`config.mk`:
```
export PLATFORM = asap7
export DESIGN_NAME = pipeline_hazard_ctrl
export DESIGN_NICKNAME = d
export VERILOG_FILES = /design/src/rtl/pipeline_hazard_ctrl.sv
export SDC_FILE = /design/constraint.sdc
export NUM_CORES = 1
export LEC_CHECK = 0
export ABC_CLOCK_PERIOD_IN_PS = 250
export CAP_MARGIN = 20
export CORE_MARGIN = 1
export CORE_UTILIZATION = 55
export CORNER = BC
export DETAILED_ROUTE_END_ITERATION = 8
export DONT_BUFFER_PORTS = 1
export GPL_TIMING_DRIVEN = 1
export PLACE_DENSITY = 0.81
export SLEW_MARGIN = 20
export SYNTH_ARGS = -nofsm -noshare
export SYNTH_HDL_FRONTEND = slang
export SYNTH_SLANG_ARGS = --single-unit
export TNS_END_PERCENT = 10
```
`constraint.sdc`:
```
# times in ps, capacitances in fF
create_clock -name i_clk -period 250 [get_ports i_clk]
set_input_delay 62.5 -clock i_clk [delete_from_list [all_inputs] [get_ports i_clk]]
set_output_delay 62.5 -clock i_clk [all_outputs]
set_load 3 [all_outputs]
```
`src/rtl/pipeline_hazard_ctrl.sv`:
```
// rtl/pipeline_hazard_ctrl.sv - hazard unit: load-use stall, EX forwarding, MUL/DIV hold, dmem wait stall
// Optional stall-cycle counter enabled by defining HAZARD_STALL_CNT_EN.
module pipeline_hazard_ctrl #(
  parameter int REG_ADDR_W = 5,
  parameter int MULDIV_LAT = 4,
  parameter int CNT_W      = 3
) (
  input  logic                  i_clk,
  input  logic                  i_reset,
  input  logic [REG_ADDR_W-1:0] i_rs1_id,
  input  logic [REG_ADDR_W-1:0] i_rs2_id,
  input  logic [REG_ADDR_W-1:0] i_rs1_ex,
  input  logic [REG_ADDR_W-1:0] i_rs2_ex,
  input  logic [REG_ADDR_W-1:0] i_rd_ex,
  input  logic                  i_regwrite_ex,
  input  logic                  i_load_ex,
  input  logic                  i_muldiv_ex,
  input  logic [REG_ADDR_W-1:0] i_rd_mem,
  input  logic                  i_regwrite_mem,
  input  logic                  i_load_mem,
  input  logic                  i_mem_access,
  input  logic                  i_mem_ready,
  input  logic [REG_ADDR_W-1:0] i_rd_wb,
  input  logic                  i_regwrite_wb,
  output logic                  o_stall_if,
  output logic                  o_stall_id,
  output logic                  o_stall_ex,
  output logic                  o_stall_mem,
  output logic                  o_bubble_ex,
  output logic                  o_bubble_mem,
  output logic                  o_bubble_wb,
  output logic [1:0]            o_fwd_rs1_sel,
  output logic [1:0]            o_fwd_rs2_sel,
`ifdef HAZARD_STALL_CNT_EN
  output logic [31:0]           o_stall_cycles,
`endif
  output logic                  o_muldiv_busy
);

  typedef enum logic [0:0] {
    S_RUN    = 1'b0,
    S_MULDIV = 1'b1
  } state_t;

  localparam logic        MD_EN      = (MULDIV_LAT >= 2) ? 1'b1 : 1'b0;
  localparam int unsigned CNT_INIT_I = (MULDIV_LAT >= 2) ? (MULDIV_LAT - 2) : 0;
  localparam logic [CNT_W-1:0] CNT_INIT = CNT_INIT_I[CNT_W-1:0];

  state_t           r_state;
  state_t           w_state_nxt;
  logic [CNT_W-1:0] r_cnt;
  logic [CNT_W-1:0] w_cnt_nxt;

  logic w_mem_wait;
  logic w_load_use;
  logic w_rs1_mem_hit;
  logic w_rs2_mem_hit;
  logic w_rs1_wb_hit;
  logic w_rs2_wb_hit;

  assign w_mem_wait = i_mem_access & ~i_mem_ready;

  // x0 is hardwired zero, so a write to it never creates a dependency.
  assign w_rs1_mem_hit = i_regwrite_mem & ~i_load_mem & (i_rd_mem != '0) & (i_rs1_ex == i_rd_mem);
  assign w_rs2_mem_hit = i_regwrite_mem & ~i_load_mem & (i_rd_mem != '0) & (i_rs2_ex == i_rd_mem);
  assign w_rs1_wb_hit  = i_regwrite_wb & (i_rd_wb != '0) & (i_rs1_ex == i_rd_wb);
  assign w_rs2_wb_hit  = i_regwrite_wb & (i_rd_wb != '0) & (i_rs2_ex == i_rd_wb);

  assign w_load_use = i_load_ex & i_regwrite_ex & (i_rd_ex != '0) &
                      ((i_rd_ex == i_rs1_id) | (i_rd_ex == i_rs2_id));

  always_ff @(posedge i_clk or negedge i_reset) begin
    if (!i_reset) begin
      r_state <= S_RUN;
      r_cnt   <= '0;
    end else if (!w_mem_wait) begin
      r_state <= w_state_nxt;
      r_cnt   <= w_cnt_nxt;
    end
  end

  always_comb begin
    w_state_nxt   = r_state;
    w_cnt_nxt     = r_cnt;
    o_stall_if    = 1'b0;
    o_stall_id    = 1'b0;
    o_stall_ex    = 1'b0;
    o_stall_mem   = 1'b0;
    o_bubble_ex   = 1'b0;
    o_bubble_mem  = 1'b0;
    o_bubble_wb   = 1'b0;
    o_fwd_rs1_sel = 2'b00;
    o_fwd_rs2_sel = 2'b00;
    o_muldiv_busy = 1'b0;

    // Outputs are forced quiet while reset is held, independent of inputs.
    if (i_reset) begin
      o_muldiv_busy = (r_state == S_MULDIV);

      if (w_rs1_mem_hit)     o_fwd_rs1_sel = 2'b01;
      else if (w_rs1_wb_hit) o_fwd_rs1_sel = 2'b10;
      if (w_rs2_mem_hit)     o_fwd_rs2_sel = 2'b01;
      else if (w_rs2_wb_hit) o_fwd_rs2_sel = 2'b10;

      if (w_mem_wait) begin
        o_stall_if  = 1'b1;
        o_stall_id  = 1'b1;
        o_stall_ex  = 1'b1;
        o_stall_mem = 1'b1;
        o_bubble_wb = 1'b1;
      end else begin
        unique case (r_state)
          S_RUN: begin
            if (i_muldiv_ex && MD_EN) begin
              o_stall_if   = 1'b1;
              o_stall_id   = 1'b1;
              o_stall_ex   = 1'b1;
              o_bubble_mem = 1'b1;
              w_state_nxt  = S_MULDIV;
              w_cnt_nxt    = CNT_INIT;
            end else if (w_load_use) begin
              o_stall_if  = 1'b1;
              o_stall_id  = 1'b1;
              o_bubble_ex = 1'b1;
            end
          end
          S_MULDIV: begin
            if (r_cnt != '0) begin
              o_stall_if   = 1'b1;
              o_stall_id   = 1'b1;
              o_stall_ex   = 1'b1;
              o_bubble_mem = 1'b1;
              w_cnt_nxt    = r_cnt - CNT_W'(1);
            end else begin
              // Final cycle: the op leaves EX; its still-high muldiv_ex must not retrigger.
              w_state_nxt = S_RUN;
            end
          end
          default: w_state_nxt = S_RUN;
        endcase
      end
    end
  end

`ifdef HAZARD_STALL_CNT_EN
  logic [31:0] r_stall_cycles;

  always_ff @(posedge i_clk or negedge i_reset) begin
    if (!i_reset) begin
      r_stall_cycles <= '0;
    end else if (o_stall_if) begin
      r_stall_cycles <= r_stall_cycles + 32'd1;
    end
  end

  assign o_stall_cycles = r_stall_cycles;
`endif

endmodule

```
==> results.md, run 1 <==
* Hold_buf cts at 0
* Setup bufs post-CTS at 0
* Rows at 16
* Fin Clk Skew at about 1.1 ps
* Drt wl/cell at ~2.0 µm
* DP Cell Count at roughly 120
* Worst Setup SP: r_state
* TritonRoute pass-1 iters at 2
* Critical Path AT at about 170 ps
* Max Freq at between 4000 and 5000 MHz
* Sequential fraction of the synthesis area at 0.136
* Worst EP required at ~190 ps
* Setup crit start kind: flop
* Post-route insts no fill at ~120
* Worst-Skew Late Latency at about 25 ps
* Starting density of the core at 0.582
* Synth Instances at 83
* CP max-delay cell: DFFASRHQNx1
* Remaining Overflow, GRT at 0
* Largest net degree at the start of global routing at 13
* Cells along the critical path: AND5x1 > OA21x2 > OR3x1
* Clock Pin Slew Worst Setup and Hold Paths at 7 ps
* Crit share post-route at 0.935
* Worst Tran Pin Value at a little under 80 ps
* Max-slew violations at 0
* DR iter-0 viols at 14
* CORE AREA at between 15 and 20 µm²
* Max FO, Critical Path at 6
* Final ANT Viol Nets at 0
* Tot GR Track Use at 0.0709
* Placed cell area at ~12 µm²
* DIE HEIGHT at between 6 and 7 µm
* Tmin final at 234 ps
* VDD IR-drop max at ~0.0053 V
* Area taken by multi-input logic gates at 8.98 µm²
* DR vias at 792
* Leakage power at between 8 and 9 nW
* Slew HR at 0.758
* Die area at around 42 µm²
* Crit path max-delay family: flip-flops
* Sequential Area at roughly 1.5 µm²
* Number of fill cells in the layout at 110
* Final hold vios at 0
* Die X at ~6.5 µm
* Gpl congestion at approximately 0.52
* Port bufs at 0
* RSZ-0062 raised after global routing: false
* Synth Register Bits at 4
* Yosys Warn Count at 1
* Synthesized area at around 11 µm²
* Power Density at 13,000 mW/mm²
* DRC viols at 0
* Post-synth cell types at 23
* CP peak stage delay at approximately 65 ps
* # IOs at 57
* R2r startpoint: r_state
* CTS Buf Count at 3
* Layout net count at between 100 and 150
* TritonCTS clock tree: built
* Mean Syn Cell Area at 0.134 µm²
* Buf/Inv on CP at 0
* Final WL at 237 µm
* Status: completed
* N_diodes at 0
* Post-route cell area at 12.3 µm²
* Vias per cell at around 6.7
* DP HPWL at around 220 µm
* Maxcap violations at 0
* Resize count post-CTS at 0
* Vias in the first global route at 867
* Min-Delay Path Class: primary input to async pin
* CTS Buffer Depth at 2
* Global-route wire length before repair at between 300 and 400 µm
* Clock Tree Root: BUFx2
* Post-layout util at 0.642
* Setup CP Type: flop to primary output
* Area delta synth->final at 10.2%
* CTS sink count at 4
* Crit path capture type: primary output
* Layout cell share with drive strength beyond 1 at 0.483
* Sum Neg Setup Slack at 0 ps
* Final setup fails at 0
* H-tree depth at 1
## cell usage in the layout (no fill, tap or decap), drive strengths merged
cell	n
XNOR2	30
AND3	8
AND5	6
INV	6
OR5	5
NAND2	4
DFFASRHQN	4
TIEHI	4
BUF	4
OAI21	2
AND2	2
AND4	2
AOI21	2
AO21	2
OR3	2
AOI211	1
OA21	1
OR2	1
OA211	1
## per-stage QoR
stage                     hold slack, ps  power (W)  setup slack (ps)
after floorplan                     37.3   0.000130              14.0
after detailed placement            39.5   0.000134              25.1
after CTS                           18.5   0.000160              16.1
final                               18.8   0.000159              16.3
after global placement              39.3   0.000133              27.0
after global routing                17.2   0.000166              12.4
## synthesized netlist by cell type
cell	count	area [µm²]
INVx8	1	0.146
OR5x1	5	0.583
BUFx2	2	0.146
AO21x1	2	0.175
BUFx3	1	0.0875
AOI21x1	2	0.233
AND2x2	2	0.175
AOI211x1	1	0.175
OR3x1	1	0.0875
DFFASRHQNx1	4	1.52
TIEHIx1	1	0.0437
OA211x2	1	0.117
NAND2x1	4	0.350
OA21x2	1	0.102
INVx1	5	0.219
XNOR2x2	30	4.81
AND4x1	2	0.204
AND3x1	7	0.612
OAI21x1	2	0.233
OR3x4	1	0.131
AND3x4	1	0.204
AND5x1	6	0.700
OR2x2	1	0.0875
## logic make-up after synthesis
family	after synthesis	synth area share
AO/OA/AOI/OAI	9	0.0929
XOR/XNOR	30	0.432
buffers and inverters	9	0.0537
flip-flops	4	0.136
other	1	0.00393
AND/OR/NAND/NOR	30	0.281
## power by group
group          internal, W  switching, W  total [W]
sequential       0.0000322     0.0000147  0.0000470
combinational    0.0000526     0.0000340  0.0000867
clock            0.0000158    0.00000954  0.0000253
total             0.000101     0.0000583   0.000159
## registers in the layout (all words and copies together), names as in the netlist
signal / cells
r_cnt: 3
r_state: 1
## layout make-up
type / count / area share
Clock buffer: 3 / 0.0178
Multi-Input combinational cell: 69 / 0.732
Inverter: 6 / 0.0297
Timing Repair Buffer: 1 / 0.00713
Tap cell: 32 / 0.0760
Sequential cell: 4 / 0.124
Tie cell: 4 / 0.0143
## final timing paths
path / slack, ps / cells after the start / endpoint
max reg2reg: 74 / 4 / r_cnt[1]
min in group i_clk: 40 / 1 / r_cnt[2]
max: 16 / 3 / o_stall_if
min reg2reg: 40 / 1 / r_cnt[2]
max in group asynchronous: 220 / 0 / r_state
min: 19 / 0 / r_cnt[2]
## routing by layer
layer / global-route usage / vias up / wire [µm]
M1: - / 301 / -
M2: 0.0931 / 374 / 52
M3: 0.143 / 72 / 107
M4: 0.0630 / 45 / 37
M5: 0.0533 / 0 / 39
M6: 0 / 0 / 0
M7: 0 / - / 0
Note: power is estimated with default switching activity, not from simulation.
==> run 2: changes to the inputs <==
--- a/config.mk
+++ b/config.mk
@@ -5,9 +5,9 @@
 export SDC_FILE = /design/constraint.sdc
 export NUM_CORES = 1
 export LEC_CHECK = 0
-export ABC_CLOCK_PERIOD_IN_PS = 250
+export ABC_CLOCK_PERIOD_IN_PS = 230
 export CAP_MARGIN = 20
-export CORE_MARGIN = 1
+export CORE_MARGIN = 2.5
 export CORE_UTILIZATION = 55
 export CORNER = BC
 export DETAILED_ROUTE_END_ITERATION = 8
==> constraint.sdc (replaced) <==
# times in ps, capacitances in fF
create_clock -name i_clk -period 230 [get_ports i_clk]
set_input_delay 57.5 -clock i_clk [delete_from_list [all_inputs] [get_ports i_clk]]
set_output_delay 57.5 -clock i_clk [all_outputs]
set_load 3 [all_outputs]
==> run 2 against run 1 <==
Routed wire length up 39%. Die area grew 110%. Worst hold slack worse by 4.3 ps. Setup slack got worse by 2.8 ps. Critical endpoint is now o_stall_id. Cell area up 1.4%. Critical path type unchanged. Critical path depth grew 1. Sequential share of layout area fell by 0.17 points. Core utilization rose by 5.3 points. Register-to-register slack lost 11 ps. Clock power up 7%. Combinational power is 23% higher. Count of clock-buffer cells in the layout did not move.
==> results.md, run 2 (synthesis gave the netlist of run 1 again) <==
* Leakage power at between 8 and 9 nW
* Crit path capture type: primary output
* Most frequent cells in the layout: XNOR2x2, AND3x1, AND5x1
* CORE AREA at 17.9 µm²
* Area delta synth->final at 11.8%
* CTS Buf Count at 3
* Number of flip-flops in the largest register at 3
* CTS Buffer Depth at 2
* RSZ-0062 raised after global routing: false
* Global-route wire length before repair at about 460 µm
* Maxcap violations at 0
* H-tree depth at 1
* CTS sink count at 4
* Clock Tree Root: BUFx2
* GR Util M4 at 0.0463
* DRC viols at 0
* TritonCTS clock tree: built
* # IOs at 57
* Final WL at 329 µm
* Final setup fails at 0
* Slew HR at 0.758
* Reg2Reg Depth at 5
* Setup crit start kind: flop
* DR iter-0 viols at 0
* Tmin final at roughly 220 ps
* Layout net count at roughly 140
* M3 usage at 0.0710
* Status: completed
* Max FO, Critical Path at 4
* Max-slew violations at 0
* Final hold vios at 0
* Layout cell share with drive strength beyond 1 at 0.494
* Vias per cell at a little over 7
* Vias in the first global route at around 870
* Setup CP Type: flop to primary output
* Sequential Area at roughly 1.5 µm²
* Starting density of the core at 0.621
* Power Density at 14,500 mW/mm²
* Number of fill cells in the layout at between 100 and 150
* Area taken by multi-input logic gates at 8.98 µm²
* Commonest non-fill, non-tap cell in the layout: XNOR2x2
* Port bufs at 0
* Regs by FF count: r_cnt x3, r_state x1
* N_diodes at 0
* Tot GR Track Use at 0.0427
* Rows at 15
* DIE HEIGHT at roughly 9.5 µm
* Top Usage Layer GRT: M3
* Fin Clk Skew at 0.807 ps
* Die area at 90.3 µm²
* Sum Neg Setup Slack at 0 ps
* Remaining Overflow, GRT at 0
* Final ANT Viol Nets at 0
* Worst-Skew Late Latency at about 25 ps
* DR vias at 858
* Clock Pin Slew Worst Setup and Hold Paths at ~7 ps
* Worst EP required at approximately 170 ps
* Critical Path AT at 159 ps
* Resize count post-CTS at 0
* Die X at between 9 and 10 µm
* Gpl congestion at 0.496
* TritonRoute pass-1 iters at 1
* Worst Tran Pin Value at around 77 ps
* Min-Delay Path Class: primary input to async pin
* DP HPWL at around 310 µm
* Drt wl/cell at 2.76 µm
* Hold slack at approximately 15 ps
* Max Freq at ~4600 MHz
* Reg with most FFs: r_cnt
* VDD IR-drop max at 0.00550 V
* Crit share post-route at 0.942
* Grt M2 use at 0.0462
* Largest net degree at the start of global routing at 13
-- run 2: layer usage --
layer | vias to the layer above | routed length [µm]
M6 | 0 | 0
M5 | 0 | 69
M7 | - | 0
M2 | 421 | 65
M3 | 93 | 123
M1 | 305 | -
M4 | 39 | 70
-- run 2: layout make-up --
| cell class | instances | share of cell area |
|---|---|---|
| clock buffer | 3 | 0.0176 |
| inverter | 6 | 0.0293 |
| multi-input combinational | 69 | 0.721 |
| sequential | 4 | 0.122 |
| tap | 30 | 0.0703 |
| tie | 4 | 0.0141 |
| timing repair buffer | 3 | 0.0258 |
-- run 2: repair_timing --
action / 4_1_cts / 5_1_grt
setup endpoints to repair: 2 / 0
setup buffers: 2 / 0
hold buffers: 0 / 0
-- run 2: final timing paths --
check                           startpoint    endpoint  slack, ps
worst min register to register    r_cnt[2]    r_cnt[2]         39
worst min-delay path               i_reset    r_cnt[2]         15
max in group asynchronous          i_reset     r_state        204
worst max register to register     r_state    r_cnt[1]         63
min in group i_clk                r_cnt[2]    r_cnt[2]         39
worst max-delay path               r_state  o_stall_id         13
-- run 2: worst max-delay path: stages, from the launching register on --
cell	delay [ps]
DFFASRHQNx1	44
BUFx6f	18
AND5x1	26
OA21x2	18
OR3x1	26
-- run 2: where the power goes --
group	total [W]	switching [W]	leakage, nW	internal (W)
registers	0.0000463	0.0000113	0.451	0.0000350
logic	0.000107	0.0000439	7.88	0.0000626
clock network	0.0000271	0.00000993	0.130	0.0000171
total	0.000180	0.0000652	8.46	0.000115
-- run 2: stage by stage --
step / instance area (µm²) / util / power [W] / instances / worst slack [ps]
2_1_floorplan: 11.3 / - / 0.000141 / 86 / 4.05
3_3_place_gp: 12.0 / 0.669 / 0.000145 / 114 / 15.6
3_5_place_dp: 12.0 / 0.669 / 0.000146 / 114 / 15.0
4_1_cts: 12.5 / 0.694 / 0.000180 / 119 / 13.5
5_1_grt: 12.5 / 0.694 / 0.000185 / 119 / 8.66
6_report: 12.5 / 0.694 / 0.000180 / 119 / 13.4
==> run 3: changes to the inputs <==
--- a/config.mk
+++ b/config.mk
@@ -14,6 +14,7 @@
 export DONT_BUFFER_PORTS = 1
 export GPL_TIMING_DRIVEN = 1
 export PLACE_DENSITY = 0.81
+export SETUP_SLACK_MARGIN = 50.0
 export SLEW_MARGIN = 20
 export SYNTH_ARGS = -nofsm -noshare
 export SYNTH_HDL_FRONTEND = slang
==> run 3 against run 2 <==
Cell area is 2.7% higher. Global-route usage is 0.078 points lower. Non-clock buffer count is 2 higher. Routed wire length is 2.7% lower. Count of clock-buffer cells in the layout stayed put.
==> results.md, run 3 (synthesis gave the netlist of run 1 again) <==
* Power Density at approximately 14,000 mW/mm²
* CTS Buffer Depth at 2
* Max Freq at around 4800 MHz
* Final hold vios at 0
* Sum Neg Setup Slack at 0 ps
* CP peak stage delay at 32 ps
* Hold slack at approximately 14 ps
* Regs by FF count: r_cnt x3, r_state x1
* DIE HEIGHT at about 9.5 µm
* Status: completed
* Slew HR at 0.765
* Tot GR Track Use at 0.0419
* H-tree depth at 1
* Gpl congestion at ~0.5
* Layout net count at ~140
* N_diodes at 0
* Worst EP required at ~170 ps
* Sequential Area at 1.52 µm²
* TritonCTS clock tree: built
* R2r setup slk at between 60 and 70 ps
* Setup crit start kind: primary input
* Port bufs at 0
* Maxcap violations at 0
* Commonest non-fill, non-tap cell in the layout: XNOR2x2
* Final WL at around 320 µm
* Starting density of the core at 0.621
* Vias in the first global route at 843
* CTS sink count at 4
* Worst Tran Pin Value at around 75 ps
* Post-layout util at 0.713
* VDD IR-drop max at ~0.0068 V
* CTS Buf Count at 3
* Max FO, Critical Path at 3
* Min-Delay Path Class: primary input to async pin
* CP max-delay cell: OR3x2
* Clock Pin Slew Worst Setup and Hold Paths at between 7 and 8 ps
* Most frequent cells in the layout: XNOR2x2, AND5x1, INVx1, OR5x1, AND3x1
* Die X at 9.50 µm
* Crit path capture type: primary output
* TritonRoute pass-1 iters at 2
* Max-slew violations at 0
* CORE AREA at roughly 18 µm²
* Global-route wire length before repair at between 400 and 500 µm
* Critical Path AT at approximately 150 ps
* Reg with most FFs: r_cnt
* # IOs at 57
* Layout cell share with drive strength beyond 1 at 0.549
* R2r startpoint: r_cnt[0]
* Worst-Skew Late Latency at about 25 ps
* Final setup fails at 0
* Vias per cell at just under 7
* RR Endpoint: r_cnt[1]
* DP HPWL at a little under 300 µm
* Reg2Reg Depth at 3
* DR iter-0 viols at 5
* Final ANT Viol Nets at 0
* Post-route insts no fill at between 100 and 150
* Remaining Overflow, GRT at 0
* Leakage power at slightly below 9 nW
* Area taken by multi-input logic gates at a little over 9 µm²
* DRC viols at 0
* Die area at between 90 and 100 µm²
* DP Cell Count at 114
* Number of fill cells in the layout at 96
* Largest net degree at the start of global routing at 13
* Buf/Inv on CP at 0
* Clock Tree Root: BUFx2
* Tmin final at ~210 ps
* Setup CP Type: primary input to primary output
* Rows at 15
* Area delta synth->final at 14.8%
* DR vias at between 800 and 900
* RSZ-0062 raised after global routing: true
* Fin Clk Skew at between 0.9 and 1 ps
* Cells along the critical path: OR5x1 > AND5x1 > OA21x2 > OR3x2
* Drt wl/cell at about 2.6 µm
* Crit path max-delay family: simple AND/OR/NAND/NOR gates
* Number of flip-flops in the largest register at 3
* Crit share post-route at 0.912
* Hold_buf cts at 0
==> run 3: area by class of cell <==
class                           instances  area share
Clock buffer                            3      0.0171
Inverter                                6      0.0285
Multi-Input combinational cell         69       0.715
Sequential cell                         4       0.119
Tap cell                               30      0.0684
Tie cell                                4      0.0137
Timing Repair Buffer                    5      0.0388
==> run 3: repair_timing <==
item | in CTS | in global routing
pin swaps | 2 | 3
endpoints found under the setup margin | 10 | 9
resized for setup | 3 | 2
setup buffers | 1 | 3
==> run 3: worst max-delay path by stage <==
stage,cells past startpoint,from,endpoint
3_3_place_gp,4,i_rd_ex[4],o_stall_id
2_1_floorplan,5,i_rd_ex[4],o_stall_if
6_report,4,i_rd_ex[4],o_stall_id
5_1_grt,4,i_rd_ex[4],o_stall_if
3_5_place_dp,4,i_rd_ex[4],o_stall_if
4_1_cts,4,i_rd_ex[4],o_stall_id
==> run 3: where the power goes <==
part	total (W)	internal (W)	switching, W	leakage [nW]
combinational	0.000113	0.0000679	0.0000447	8.19
sequential	0.0000455	0.0000350	0.0000105	0.451
clock	0.0000272	0.0000171	0.0000100	0.130
==> run 3: per-stage QoR <==
stage	worst slack [ps]	total power, W	area, µm²
3_3_place_gp	19.1	0.000145	12.0
6_report	20.3	0.000185	12.8
5_1_grt	18.8	0.000192	12.8
3_5_place_dp	18.0	0.000145	12.0
2_1_floorplan	8.42	0.000142	11.3
4_1_cts	20.0	0.000177	12.5
==> run 3: layer usage <==
layer  vias up  GRT usage  wire length [µm]
M6           0          0                 0
M2         394     0.0466                65
M3          81     0.0573               101
M5           2     0.0532                72
M7           -          0                 0
M4          45     0.0612                80
M1         309          -                 -
==> run 3: worst register-to-register path, stage delays in order (launching register included) <==
cell	delay (ps)
DFFASRHQNx1	52
AND3x4	27
AOI211x1	39
OA211x2	39
